[config.mk]
export PLATFORM = ihp-sg13g2
export DESIGN_NAME = cdb_arbiter
export DESIGN_NICKNAME = d
export VERILOG_FILES = /design/src/rtl/cdb_arbiter.sv
export SDC_FILE = /design/constraint.sdc
export NUM_CORES = 1
export LEC_CHECK = 0
export BUFFER_PORTS_ARGS = -buffer_cell sg13g2_buf_2
export CORE_MARGIN = 22
export CORE_UTILIZATION = 36
export DETAILED_ROUTE_END_ITERATION = 6
export GPL_ROUTABILITY_DRIVEN = 0
export SLEW_MARGIN = 20
export SYNTH_ARGS = -nofsm -noshare
export SYNTH_HDL_FRONTEND = slang
export SYNTH_SLANG_ARGS = --single-unit
export TNS_END_PERCENT = 100
[constraint.sdc]
create_clock -name clk -period 1.2 [get_ports clk]
set_input_delay 0.12 -clock clk [delete_from_list [all_inputs] [get_ports clk]]
set_output_delay 0.12 -clock clk [all_outputs]
set_load 0.05 [all_outputs]
[src/rtl/cdb_arbiter.sv]
`default_nettype none
// ---- cdb_arbiter : per-source result FIFOs feeding one common-data-bus broadcast per cycle ----
// ---- Macro CDB_RR_EN selects round-robin arbitration (default: fixed priority). Rev 1.0 ------
module cdb_arbiter #(
   parameter int NUM_SRC    = 3,
   parameter int TAG_W      = 5,
   parameter int DATA_W     = 32,
   parameter int FIFO_DEPTH = 2
) (
   input  logic                        clk,
   input  logic                        rst_n,
   input  logic [NUM_SRC-1:0]          src_valid,
   output logic [NUM_SRC-1:0]          src_ready,
   input  logic [NUM_SRC*TAG_W-1:0]    src_tag,
   input  logic [NUM_SRC*DATA_W-1:0]   src_value,
   input  logic                        flush,
   output logic                        cdb_valid,
   output logic [TAG_W-1:0]            cdb_tag,
   output logic [DATA_W-1:0]           cdb_value,
   output logic [$clog2(NUM_SRC)-1:0]  cdb_src,
   output logic                        cdb_conflict
);
   localparam int SRC_W = $clog2(NUM_SRC);
   localparam int PTR_W = $clog2(FIFO_DEPTH);
   localparam int CNT_W = $clog2(FIFO_DEPTH + 1);
   localparam int ENT_W = TAG_W + DATA_W;

   logic [NUM_SRC-1:0] w_nonempty;
   logic [NUM_SRC-1:0] w_push;
   logic [ENT_W-1:0]   w_head [NUM_SRC];
   logic               w_grant_vld;
   logic [SRC_W-1:0]   w_grant_idx;

   for (genvar i = 0; i < NUM_SRC; i++) begin : g_src
      logic [ENT_W-1:0] r_mem [FIFO_DEPTH];
      logic [PTR_W-1:0] r_wr_ptr;
      logic [PTR_W-1:0] r_rd_ptr;
      logic [CNT_W-1:0] r_count;
      logic             w_pop;

      assign src_ready[i]  = (r_count != CNT_W'(FIFO_DEPTH));
      assign w_push[i]     = src_valid[i] & src_ready[i];
      assign w_pop         = w_grant_vld && (w_grant_idx == SRC_W'(i));
      assign w_nonempty[i] = (r_count != '0);
      assign w_head[i]     = r_mem[r_rd_ptr];

      always_ff @(posedge clk) begin
         if (!rst_n || flush) begin
            r_count  <= '0;
            r_wr_ptr <= '0;
            r_rd_ptr <= '0;
         end else begin
            if (w_push[i]) r_wr_ptr <= r_wr_ptr + PTR_W'(1);
            if (w_pop)     r_rd_ptr <= r_rd_ptr + PTR_W'(1);
            if (w_push[i] && !w_pop)
               r_count <= r_count + CNT_W'(1);
            else if (!w_push[i] && w_pop)
               r_count <= r_count - CNT_W'(1);
         end
      end

      // Storage is not reset; a write whose pointer never advances is harmless.
      always_ff @(posedge clk) begin
         if (w_push[i])
            r_mem[r_wr_ptr] <= {src_tag[i*TAG_W +: TAG_W], src_value[i*DATA_W +: DATA_W]};
      end
   end

`ifdef CDB_RR_EN
   // r_rr_ptr holds the next search start, i.e. last_grant+1 mod NUM_SRC; 0 after reset.
   logic [SRC_W-1:0] r_rr_ptr;
   int               w_scan;

   always_comb begin
      w_grant_vld = 1'b0;
      w_grant_idx = '0;
      w_scan      = 0;
      for (int k = 0; k < NUM_SRC; k++) begin
         w_scan = int'(r_rr_ptr) + k;
         if (w_scan >= NUM_SRC) w_scan = w_scan - NUM_SRC;
         if (!w_grant_vld && w_nonempty[SRC_W'(w_scan)]) begin
            w_grant_vld = 1'b1;
            w_grant_idx = SRC_W'(w_scan);
         end
      end
   end

   always_ff @(posedge clk) begin
      if (!rst_n)
         r_rr_ptr <= '0;
      else if (!flush && w_grant_vld)
         r_rr_ptr <= (w_grant_idx == SRC_W'(NUM_SRC - 1)) ? '0 : w_grant_idx + SRC_W'(1);
   end
`else
   always_comb begin
      w_grant_vld = |w_nonempty;
      w_grant_idx = '0;
      for (int k = NUM_SRC - 1; k >= 0; k--) begin
         if (w_nonempty[SRC_W'(k)]) w_grant_idx = SRC_W'(k);
      end
   end
`endif

   assign cdb_valid    = w_grant_vld;
   assign cdb_src      = w_grant_idx;
   assign {cdb_tag, cdb_value} = w_grant_vld ? w_head[w_grant_idx] : '0;
   assign cdb_conflict = |(w_nonempty & (w_nonempty - NUM_SRC'(1)));

endmodule
`default_nettype wire

# Word level (Yosys, flattened, before mapping)
# Memories as Yosys holds them, arrays and structs flattened. A register that Yosys moved wholly into a read port is not among the register bits.
# Cells that the tools add are included.
# word_totals
ff_bits,12
ram_bits,222
out_inout_bits,44
wordCells,86
mem_count,3
# op_classes
add_sub_neg,13
magnitude_cmp,1
eq_ne,5
n_mux,24
n_bitwise,5
reduce_logical,26
# mem_list
name,words,word_bits,read_ports,rd_clocked_by_memory_dff,wr,line,source
g_src[0].r_mem,2,37,1,1,1,35,logic [ENT_W-1:0] r_mem [FIFO_DEPTH];
g_src[1].r_mem,2,37,1,1,1,35,
g_src[2].r_mem,2,37,1,1,1,35,
# op_table
op,n
37-bit two-way mux,3
37-bit binary-select mux with 2-bit select,1
2-bit two-way mux,7
1-bit two-way mux,13
2-bit nonzero test,6
1-bit logical AND,9
1-bit zero test,7
1-bit adder (second input constant),6
2-bit by 1-bit adder with 2-bit output (second input constant),3
2-bit != test (second input constant),3
3-bit OR reduction,2
2-bit by 1-bit subtractor with 2-bit output (second input constant),3
1-bit bitwise AND,3
3-bit bitwise AND,1
3-bit greater-or-equal comparator (second input constant),1
2-bit NOT with 3-bit output,1
3-bit by 1-bit subtractor with 3-bit output (second input constant),1
2-bit by 1-bit == test with 1-bit output (second input constant),1
2-bit == test (second input constant),1
2-bit zero test,1
1-bit logical OR,1

# Logic depth before layout (Yosys ltp)
# Gate-level depths: netlist (run 1).
# logic_depth
ltp_word,8
depth_mapped,6
ltp_nobuf,4

# Worst setup path before layout (run 1)
# Ideal clock, no wire load.
# synth_path
kind,reg-to-output
startpoint,register g_src[0].r_count[0]
endpoint,output cdb_tag[1]
arrival_ns,1.119
t_required_ns,1.080
path_slack_ns,-0.039
path_stages_with_launch,7
n_path_buf,3
path_cell_list,dfrbpq_1 or2_1 buf_4 nor3_2 buf_8 buf_8 nor3_1
# synth_via
elab_chain_len,7
elab_cells_between_ends,8
# synth_rtl
element,line,source
start: declaration,38,logic [CNT_W-1:0] r_count;
start signal: assignment,56,r_count <= r_count + CNT_W'(1);
start signal: assignment,58,r_count <= r_count - CNT_W'(1);
2-bit nonzero test *,44,assign w_nonempty[i] = (r_count != '0);
2-bit two-way mux,99,if (w_nonempty[SRC_W'(k)]) w_grant_idx = SRC_W'(k);
2-bit NOT with 3-bit output (not written as such),106,"assign {cdb_tag, cdb_value} = w_grant_vld ? w_head[w_grant_idx] : '0;"
37-bit binary-select mux with 2-bit select,106,
37-bit two-way mux (not written as such) (2 in series),106,
37-bit two-way mux *,106,
end: declaration,18,"output logic [TAG_W-1:0] cdb_tag,"
# Every way passes the cells marked *; elsewhere a longest branch is shown, timed or not. The select of a mux whose other input is x is not followed.

# Final worst setup path (run 1)
# layout_path
startpoint,register g_src[1].r_count[1]
endpoint,output cdb_value[12]
# layout_via
elab_chain_len,8
elab_cells_between_ends,9
# layout_rtl
element,line,source
start: declaration,38,
start signal: assignment,56,
start signal: assignment,58,
2-bit nonzero test *,44,
1-bit two-way mux,99,
2-bit two-way mux,99,
2-bit NOT with 3-bit output (not written as such),106,
37-bit binary-select mux with 2-bit select,106,
37-bit two-way mux (not written as such) (2 in series),106,
37-bit two-way mux *,106,
end: declaration,19,"output logic [DATA_W-1:0] cdb_value,"
# Marks and branches as above.

==> reports/metrics.csv, run 1 <==
stage;metric;value;unit
status;outcome;complete, but fails checks;
status;failing checks;max-fanout violations, negative setup slack;
floorplan;Core Box Area;0.0392;mm^2
route;Antenna Nets Post-Route;0;
placement;IO Port Bufs;122;
setup_path;Arr. time, crit path;1.44;ns
sta;RSZ-0062 raised after global routing;true;
route;Metal2 wire length;18600;um
layout;Sequential Area;0.00785;mm^2
cts;cts bufs inserted;49;
setup_path;Startpoint Class;flop;
route;DRC viols;0;
layout;diodes inserted;0;
route;DR iter-0 viols;257;
hold_path;HP Class;in -> reg;
floorplan;Initial Util;36.5;%
floorplan;Die Width;243;um
cts;clock sinks;160;
global_routing;global-route usage over all layers;7.01;%
cts;Worst-Skew Late Latency;0.38;ns
global_routing;vias in the first global route;6353;
setup_path;crit path launch;g_src[1].r_count[1];
run;number of max-cap violations;0;
route;Metal3 routed WL;12700;um
sta;Final period util;130;%
route;via count;5959;
route;vias per inst;5.39;
power_and_ir_drop;pwr/cell area;789;mW/mm^2
logic_synthesis;Synth Cell Area;0.0143;mm^2
global_routing;largest net degree at the start of global routing;17;
placement;dpl cell area;0.0169;mm^2
floorplan;num ports;161;
logic_synthesis;Synth Warn #;1;
power_and_ir_drop;Peak VDD IR;36100;uV
global_routing;Remaining Overflow, GRT;0;
cts;CTS tree;done;
sta;Slew Viols, Final;0;
sta;Max-slew headroom;87.8;%
layout;nets@finish;1224;
logic_synthesis;ys flop type;dfrbpq_1;
cts;H-tree Lvls;5;
logic_synthesis;Post-Synthesis Cells;616;
global_routing;Metal3 GRT Util;10.4;%
sta;clk_skew;0.0319;ns
logic_synthesis;largest area contributor in the netlist;dfrbpq_1;
floorplan;die area;0.0592;mm^2
setup_path;Critical Path Fanout Max;7;
route;DRT Pass-1 Iters;4;
placement;DP HPWL;23100;um
logic_synthesis;Syn Area/Cell;23.2;um^2
cts;clock-pin transition on the worst setup and hold timing paths;0.02;ns
global_routing;GR Util Metal2;18.6;%
floorplan;row cnt;52;
setup_path;Worst Setup End Kind;output port;
global_routing;global-route wire length before repair;46600;um
power_and_ir_drop;static leakage;1320;nW
layout;fin area;0.0218;mm^2
sta;Worst-Margin Slew;0.305;ns
sta;PnR worst setup slack;-0.358;ns
route;post-DR wirelength/cell;28.7;um
layout;synthesis-to-layout area growth;52.2;%
layout;area taken by multi-input logic gates;0.00596;mm^2
layout;Final Util;55.6;%
route;Metal4 WL post-DR;470;um
sta;max-fanout violation count;1;
setup_path;Worst Path Required;1.08;ns
logic_synthesis;count of distinct cell types in the synthesized netlist;28;
sta;Tmin final;1.56;ns
cts;CTS root buf;buf_8;
global_routing;Metal4 Use GR;0;%
power_and_ir_drop;total power;0.0172;W
layout;share of post-route cells with drive strength above 1;31.2;%
logic_synthesis;top cell type's share of synthesized area;54.8;%
sta;Final setup viols;40;
cts;Longest Clk Path Bufs;3;
global_routing;antenna violations before repair;0;
floorplan;Die Y;243;um
route;aggregate routed wire length;31700;um
logic_synthesis;Seq cells post-synth;160;
sta;Final Hold Viols;0;
setup_path;R2R Path Start;g_src[1].r_count[0];
floorplan;Well Taps;0;
logic_synthesis;sequential area share after synthesis;54.8;%
hold_path;Worst Min Path Start;flush;
setup_path;kind of critical path;reg -> out;
logic_synthesis;Area contributors post-synth;dfrbpq_1 (55%), mux2_1 (24%), nor3_1 (4.8%);
global_routing;grt peak-use layer;Metal2;
sta;Max Freq;642;MHz
layout;fillers;1957;
-- synthesized netlist by cell type, types with 3 or more instances --
master and number:
buf_1 14, a221oi_1 37, a21oi_1 11, dfrbpq_1 160, or2_1 3, nor2_1 8, inv_1 3, buf_16 6
nor3_1 75, nor2b_1 41, nand2_1 3, nand3b_1 3, mux2_1 188, nand4_1 3, buf_8 12, buf_2 19
nor3_2 3, o21ai_1 8, buf_4 6
-- worst max-delay path, cell delays in order (launching register included) --
cell and delay, ns:
dfrbpq_1 0.17, or2_2 0.19, buf_8 0.11, buf_8 0.08, a221oi_1 0.27, nor3_2 0.13, buf_8 0.11
-- cell type report --
cell class | instances | share of cell area, %
Sequential cell | 160 | 36.1
Multi-Input combinational cell | 392 | 27.4
Timing Repair Buffer | 338 | 24.0
Clock buffer | 49 | 6.91
Tie cell | 161 | 5.37
Inverter | 5 | 0.233
-- timing repair --
action                     CTS  global route
pin swaps                   34            40
resized for setup          173            85
hold endpoints to repair   152             0
setup buffers               33            16
setup endpoints to repair   43           122
hold buffers                77             0
-- metrics by stage --
stage / hold WS [ns] / cells / setup TNS [ns] / setup slack, ns
2_1_floorplan: 0.234 / 775 / -0.935 / -0.0387
3_3_place_gp: 0.306 / 944 / -0.201 / -0.0462
3_5_place_dp: 0.307 / 945 / -0.664 / -0.0741
4_1_cts: 0.0125 / 1099 / -10.36 / -0.317
5_1_grt: 0.00302 / 1105 / -14.52 / -0.446
6_report: 0.0260 / 1105 / -9.55 / -0.358
-- kinds of logic after synthesis --
| family | count (synthesis) | synth area share (%) |
|---|---|---|
| simple gates | 147 | 9.53 |
| flops | 160 | 54.8 |
| mux | 188 | 23.8 |
| compound gates | 56 | 4.96 |
| other cells | 2 | 0.101 |
| buf+inv | 62 | 6.67 |
| xor+xnor | 1 | 0.101 |
-- sequential cells by signal (all words and copies together) (netlist names), named ones only --
name,flops
g_src.r_mem,148
g_src.r_count,6
g_src.r_rd_ptr,2
g_src.r_wr_ptr,2
-- placed cells by master (no fill, tap or decap), drive strengths merged, types with 2 or more instances in the layout --
| cell | n |
|---|---|
| a21oi | 11 |
| a221oi | 37 |
| buf | 310 |
| dfrbpq | 160 |
| dlygate4sd3 | 77 |
| inv | 5 |
| mux2 | 188 |
| nand2 | 3 |
| nand2b | 2 |
| nand3 | 2 |
| nand3b | 3 |
| nand4 | 3 |
| nor2 | 8 |
| nor2b | 43 |
| nor3 | 78 |
| o21ai | 8 |
| or2 | 3 |
| tiehi | 160 |
-- metal layers --
layer | share of wire [%] | vias up
Metal1 | - | 3213
Metal2 | 58 | 2669
Metal3 | 40 | 77
Metal4 | 1.5 | 0
Metal5 | 0 | -
-- path summary, 6_finish.rpt --
path	slack [ns]	cells past startpoint	end
max	-0.36	6	cdb_value[12]
min	0.03	4	g_src[1].r_count[1]
max reg2reg	0.09	8	g_src[1].r_mem[1][16]
min reg2reg	0.31	1	g_src[0].r_mem[0][26]
-- where the power goes --
group | total [W] | internal, W | switching [W]
clock | 0.00574 | 0.00395 | 0.00178
sequential | 0.00864 | 0.00833 | 0.000311
combinational | 0.00280 | 0.00162 | 0.00117
total | 0.0172 | 0.0139 | 0.00327
(Power assumes the default switching activity.)
==> inputs of run 2 (changes only) <==
--- a/config.mk
+++ b/config.mk
@@ -6,10 +6,11 @@
 export NUM_CORES = 1
 export LEC_CHECK = 0
 export BUFFER_PORTS_ARGS = -buffer_cell sg13g2_buf_2
-export CORE_MARGIN = 22
-export CORE_UTILIZATION = 36
+export CORE_MARGIN = 24
+export CORE_UTILIZATION = 50
 export DETAILED_ROUTE_END_ITERATION = 6
 export GPL_ROUTABILITY_DRIVEN = 0
+export PLACE_DENSITY = 0.74
 export SLEW_MARGIN = 20
 export SYNTH_ARGS = -nofsm -noshare
 export SYNTH_HDL_FRONTEND = slang
==> constraint.sdc (replaced) <==
create_clock -name clk -period 1.59 [get_ports clk]
set_input_delay 0.159 -clock clk [delete_from_list [all_inputs] [get_ports clk]]
set_output_delay 0.159 -clock clk [all_outputs]
set_load 0.05 [all_outputs]
==> reports/metrics.csv, run 2 (synthesis results as in run 1) <==
stage;metric;value;unit;change
global_routing;largest net degree at the start of global routing;17;;unchanged
power_and_ir_drop;net switching power;0.00234;W;-28%
sta;RSZ-0062 raised after global routing;true;;
floorplan;Die Width;217;um;-11%
setup_path;kind of critical path;reg -> out;;
route;DR iter-0 viols;326;;+27%
global_routing;vias in the first global route;6267;;-1.4%
cts;CTS root buf;buf_8;;
sta;Final Hold Viols;0;;unchanged
setup_path;Critical Path Fanout Max;6;;-1
sta;Final period util;98.7;%;
sta;final setup TNS;0;ns;+9.55 ns
power_and_ir_drop;Clk pwr share;34.1;%;+0.7 points
power_and_ir_drop;pwr/cell area;633;mW/mm^2;-20%
hold_path;HP Class;in -> reg;;
route;post-DR wirelength/cell;27.6;um;-3.9%
layout;nets@finish;1185;;-3.2%
cts;clock sinks;160;;unchanged
global_routing;Remaining Overflow, GRT;0;;unchanged
setup_path;Startpoint Class;flop;;
power_and_ir_drop;static leakage;707;nW;-46%
layout;post-route insts no fill;1066;;-3.5%
layout;Largest register FFs;148;;unchanged
cts;clock-pin transition on the worst setup and hold timing paths;0.03;ns;about the same
status;outcome;complete, but fails checks;;
sta;clk_skew;0.0127;ns;-0.0192 ns
floorplan;Initial Util;50.9;%;+14 points
placement;DP HPWL;21700;um;-6.2%
setup_path;Worst Setup End Kind;output port;;
status;failing checks;max-fanout violations;;
sta;Max-slew headroom;82.1;%;-5.7 points
setup_path;Top Family by Delay on Critical Path;buffers and inverters;;
setup_path;delay of the slowest cell on the worst path;0.25;ns;-0.02 ns
layout;most frequent cells in the layout;mux2_1 (188), tiehi (160), dfrbpq_1 (154);;
floorplan;Die Y;217;um;-11%
layout;Most flops, register;g_src.r_mem;;
sta;max-fanout violation count;1;;unchanged
setup_path;Arr. time, crit path;1.41;ns;-0.03 ns
placement;dpl cells;927;;-1.9%
cts;cts bufs inserted;49;;unchanged
route;DRT Pass-1 Iters;4;;unchanged
global_routing;global-route usage over all layers;8.21;%;+1.2 points
route;aggregate routed wire length;29400;um;-7.3%
layout;fillers;1156;;-41%
route;via count;5695;;-4.4%
sta;PnR worst setup slack;0.0211;ns;+0.380 ns
power_and_ir_drop;Peak VDD IR;5160;uV;-86%
route;vias per inst;5.34;;-0.93%
setup_path;Worst Path Required;1.43;ns;+0.35 ns
floorplan;num ports;161;;unchanged
route;DRC viols;0;;unchanged
layout;diodes inserted;0;;unchanged
sta;Tmin final;1.57;ns;
sta;Slew Viols, Final;0;;unchanged
run;number of max-cap violations;0;;unchanged
cts;H-tree Lvls;5;;unchanged
power_and_ir_drop;Seq pwr share;52.0;%;+1.7 points
layout;largest registers;g_src.r_mem x148, g_src.r_count x6;;
floorplan;Core Box Area;0.0281;mm^2;-28%
floorplan;row cnt;44;;-15%
cts;CTS tree;done;;
global_routing;antenna violations before repair;0;;unchanged
floorplan;die area;0.0472;mm^2;-20%
global_routing;global-route wire length before repair;44100;um;-5.4%
floorplan;Well Taps;0;;unchanged
setup_path;worst-path cell chain;or2_2, buf_8, buf_16, a221oi_1, nor3_1, buf_4;;
layout;synthesis-to-layout area growth;38.6;%;
cts;Worst-Skew Late Latency;0.37;ns;about the same
setup_path;Slowest cell on crit path;a221oi_1;;
power_and_ir_drop;Switching Fraction;18.6;%;-0.41 points
sta;hold slack;0.0412;ns;+0.0153 ns
power_and_ir_drop;combinational power share;13.9;%;-2.4 points
route;Antenna Nets Post-Route;0;;unchanged
sta;Final setup viols;0;;-100%
placement;Setup WS pre-CTS;0.192;ns;+0.266 ns
layout;share of post-route cells with drive strength above 1;23.7;%;-7.5 points
setup_path;Buf/Inv on CP;3;;unchanged
placement;IO Port Bufs;122;;unchanged
sta;Max Freq;637;MHz;
sta;Worst-Margin Slew;0.448;ns;+0.143 ns
layout;commonest non-fill, non-tap cell in the layout;mux2_1;;
cts;Longest Clk Path Bufs;3;;unchanged
power_and_ir_drop;Pint;0.0102;W;-27%
run 2: cell types whose count changed in the layout (fill, tap and decap cells not counted), sizes merged:
cell,delta
buf,-38
dlygate4sd3,-1
run 2: path summary, 6_finish.rpt:
path | from | endpoint | slack [ns] | cells past startpoint
setup / recovery | g_src[1].r_count[1] | cdb_value[18] | 0.02 | 6
hold / removal | src_valid[1] | g_src[1].r_wr_ptr | 0.04 | 3
setup reg to reg | g_src[1].r_count[1] | g_src[1].r_mem[1][19] | 0.20 | 6
hold reg to reg | g_src[0].r_mem[0][15] | g_src[0].r_mem[0][15] | 0.31 | 1
run 2: layer usage:
metal / global-route usage [%] / routed length (um) / part of all wire (%)
Metal5: 0 / 0 / 0
Metal4: 0.194 / 520 / 1.8
Metal2: 21.1 / 16800 / 57
Metal3: 12.5 / 12100 / 41
run 2: layout make-up:
cell class | instances | area, um^2 | share of cell area (%)
flip-flops and latches | 160 | 7850 | 39.6
multi-input cells | 392 | 5610 | 28.3
repair buffers | 299 | 3660 | 18.5
clock buffers | 49 | 1500 | 7.58
tie cells | 161 | 1170 | 5.89
inverters | 5 | 38.1 | 0.192
run 2: worst reg2reg max path: cells and delay by family, from the launching register on:
kind	cells	stage delay (ns)
flip-flops	1	0.19
AND/OR/NAND/NOR	2	0.49
multiplexers	1	0.19
buffers and inverters	3	0.40
run 2: repair_timing:
item                                    in CTS  in global routing
hold endpoints to repair                   136                  3
gates resized for setup                     52                 61
pin swaps                                   15                 18
endpoints found under the setup margin      38                 38
hold buffers                                73                  3
setup buffers                                7                  7
run 2: power by group through the flow:
stage	clock network, W	logic, W	registers (W)
2_1_floorplan	0	0.00111	0.00647
3_3_place_gp	0	0.00141	0.00655
3_5_place_dp	0	0.00143	0.00658
4_1_cts	0.00432	0.00162	0.00654
5_1_grt	0.00450	0.00186	0.00660
6_report	0.00428	0.00174	0.00653
run 2: per-stage QoR:
step	total power, W	utilization, %	cell area, um^2
2_1_floorplan	0.00758	-	15500
3_3_place_gp	0.00796	58.3	16400
3_5_place_dp	0.00800	58.3	16400
4_1_cts	0.0125	68.9	19400
5_1_grt	0.0130	70.6	19800
6_report	0.0126	70.6	19800
==> inputs of run 3 (changes only) <==
--- a/config.mk
+++ b/config.mk
@@ -11,6 +11,7 @@
 export DETAILED_ROUTE_END_ITERATION = 6
 export GPL_ROUTABILITY_DRIVEN = 0
 export PLACE_DENSITY = 0.74
+export RECOVER_POWER = 25
 export SLEW_MARGIN = 20
 export SYNTH_ARGS = -nofsm -noshare
 export SYNTH_HDL_FRONTEND = slang
==> reports/metrics.csv, run 3 (synthesis results as in run 1) <==
stage;metric;value;unit;change
setup_path;Buf/Inv on CP;3;;unchanged
setup_path;worst-path cell chain;or2_2, buf_8, buf_16, a221oi_1, nor3_2, buf_8;;
placement;Setup WS pre-CTS;0.192;ns;unchanged
sta;Final Hold Viols;0;;unchanged
layout;diodes inserted;0;;unchanged
route;DRT Pass-1 Iters;4;;unchanged
floorplan;Die Width;217;um;unchanged
global_routing;global-route wire length before repair;44100;um;unchanged
cts;H-tree Lvls;5;;unchanged
sta;Max-slew headroom;79.9;%;-2.3 points
layout;commonest non-fill, non-tap cell in the layout;mux2_1;;
global_routing;vias in the first global route;6267;;unchanged
setup_path;most used cell, CP;buf_8;;
setup_path;kind of critical path;reg -> out;;
layout;area taken by multi-input logic gates;0.00559;mm^2;-0.39%
setup_path;delay of the slowest cell on the worst path;0.27;ns;+0.02 ns
global_routing;Remaining Overflow, GRT;0;;unchanged
route;vias per inst;5.35;;+0.21%
global_routing;global-route usage over all layers;8.21;%;unchanged
floorplan;num ports;161;;unchanged
floorplan;Die Y;217;um;unchanged
sta;PnR worst setup slack;0.0152;ns;-0.00591 ns
setup_path;Critical Path Fanout Max;6;;unchanged
layout;synthesis-to-layout area growth;38.4;%;
global_routing;largest net degree at the start of global routing;17;;unchanged
setup_path;Startpoint Class;flop;;
floorplan;row cnt;44;;unchanged
power_and_ir_drop;pwr/cell area;634;mW/mm^2;+0.11%
power_and_ir_drop;total power;0.0126;W;about the same
power_and_ir_drop;Peak VDD IR;4970;uV;-3.6%
sta;Slew Viols, Final;0;;unchanged
layout;Largest register FFs;148;;unchanged
layout;Final Util;70.5;%;-0.12 points
sta;clk_skew;0.0116;ns;-0.00109 ns
layout;fillers;1163;;+0.61%
layout;fin area;0.0198;mm^2;-0.16%
placement;IO Port Bufs;122;;unchanged
layout;Most flops, register;g_src.r_mem;;
sta;Worst-Margin Slew;0.505;ns;+0.0569 ns
sta;RSZ-0062 raised after global routing;true;;
run;number of max-cap violations;0;;unchanged
layout;nets@finish;1185;;unchanged
status;outcome;complete, but fails checks;;
route;via count;5707;;+0.21%
global_routing;antenna violations before repair;0;;unchanged
cts;cts bufs inserted;49;;unchanged
cts;clock sinks;160;;unchanged
cts;clock-pin transition on the worst setup and hold timing paths;0.03;ns;about the same
route;DR iter-0 viols;322;;-1.2%
cts;Longest Clk Path Bufs;3;;unchanged
layout;largest registers;g_src.r_mem x148, g_src.r_count x6;;
setup_path;Slowest cell on crit path;a221oi_1;;
placement;DP HPWL;21700;um;unchanged
cts;Worst-Skew Late Latency;0.37;ns;about the same
sta;hold slack;0.0405;ns;-0.000660 ns
route;post-DR wirelength/cell;27.7;um;+0.19%
floorplan;Core Box Area;0.0281;mm^2;unchanged
setup_path;Worst Path Required;1.43;ns;about the same
layout;Sequential Area;0.00785;mm^2;about the same
setup_path;Top Family by Delay on Critical Path;simple AND/OR/NAND/NOR gates;;
sta;Final setup viols;0;;unchanged
sta;Max Freq;635;MHz;-0.38%
layout;share of post-route cells with drive strength above 1;22.8;%;-0.94 points
floorplan;Well Taps;0;;unchanged
sta;Tmin final;1.57;ns;+0.00591 ns
cts;CTS tree;done;;
sta;Final period util;99.0;%;+0.37 points
cts;CTS root buf;buf_8;;
sta;max-fanout violation count;1;;unchanged
setup_path;reg2reg setup slack;0.14;ns;-0.06 ns
setup_path;Arr. time, crit path;1.42;ns;about the same
route;DRC viols;0;;unchanged
hold_path;HP Class;in -> reg;;
layout;most frequent cells in the layout;mux2_1 (188), tiehi (160), dfrbpq_1 (155);;
route;aggregate routed wire length;29500;um;+0.19%
power_and_ir_drop;static leakage;708;nW;about the same
placement;dpl cell area;0.0164;mm^2;unchanged
floorplan;Initial Util;50.9;%;unchanged
route;Antenna Nets Post-Route;0;;unchanged
floorplan;die area;0.0472;mm^2;unchanged
setup_path;Worst Setup End Kind;output port;;
status;failing checks;max-fanout violations;;
## run 3: changes by cell type in the layout (fill, tap and decap cells not counted)
| cell | before | now |
|---|---|---|
| nor3_2 | 17 | 15 |
| buf_2 | 118 | 113 |
| buf_1 | 51 | 56 |
| nor2b_2 | 2 | 0 |
| dfrbpq_1 | 154 | 155 |
| nor2b_1 | 41 | 43 |
| nor3_1 | 61 | 63 |
| dfrbpq_2 | 6 | 5 |
## run 3: metrics by stage
stage | setup TNS, ns | instances
floorplan | 0 | 775
global placement | 0 | 927
detailed placement | 0 | 927
CTS | -0.00934 | 1056
global route | -0.507 | 1066
finish | 0 | 1066
## run 3: worst register-to-register path, stage delays in order (launching register included)
cell	delay, ns
dfrbpq_2	0.19
buf_1	0.08
nor2b_1	0.12
nor3_1	0.36
buf_1	0.25
buf_2	0.16
mux2_1	0.17
## run 3: path summary, 6_finish.rpt
path | startpoint | to | cells past startpoint
max reg2reg | g_src[1].r_count[1] | g_src[1].r_mem[0][14] | 6
max | g_src[1].r_count[1] | cdb_value[19] | 6
min reg2reg | g_src[0].r_mem[0][15] | g_src[0].r_mem[0][15] | 1
min | src_valid[1] | g_src[1].r_wr_ptr | 3
## run 3: where the power goes
part / internal, W / switching, W
clock: 0.00298 / 0.00130
combinational: 0.000948 / 0.000788
sequential: 0.00629 / 0.000245
total: 0.0102 / 0.00233
## run 3: routing by layer
metal,global-route usage [%],wire length [um],up-vias,part of all wire (%)
Metal5,0,0,-,0
Metal4,0.194,561,0,1.9
Metal3,12.5,12100,73,41
Metal2,21.1,16800,2498,57
Metal1,-,-,3136,-
## run 3: final cells by class
type,count,share of cell area [%]
Clock buffer,49,7.60
Inverter,5,0.192
Multi-Input combinational cell,392,28.2
Sequential cell,160,39.6
Tie cell,161,5.90
Timing Repair Buffer,299,18.4
## run 3: timing repair
| action | 4_1_cts | 5_1_grt |
|---|---|---|
| setup buffers | 7 | 7 |
| resized for setup | 52 | 61 |
| pin swaps | 15 | 18 |
| setup endpoints to repair | 38 | 38 |
| hold buffers | 73 | 3 |
| hold endpoints to repair | 136 | 3 |
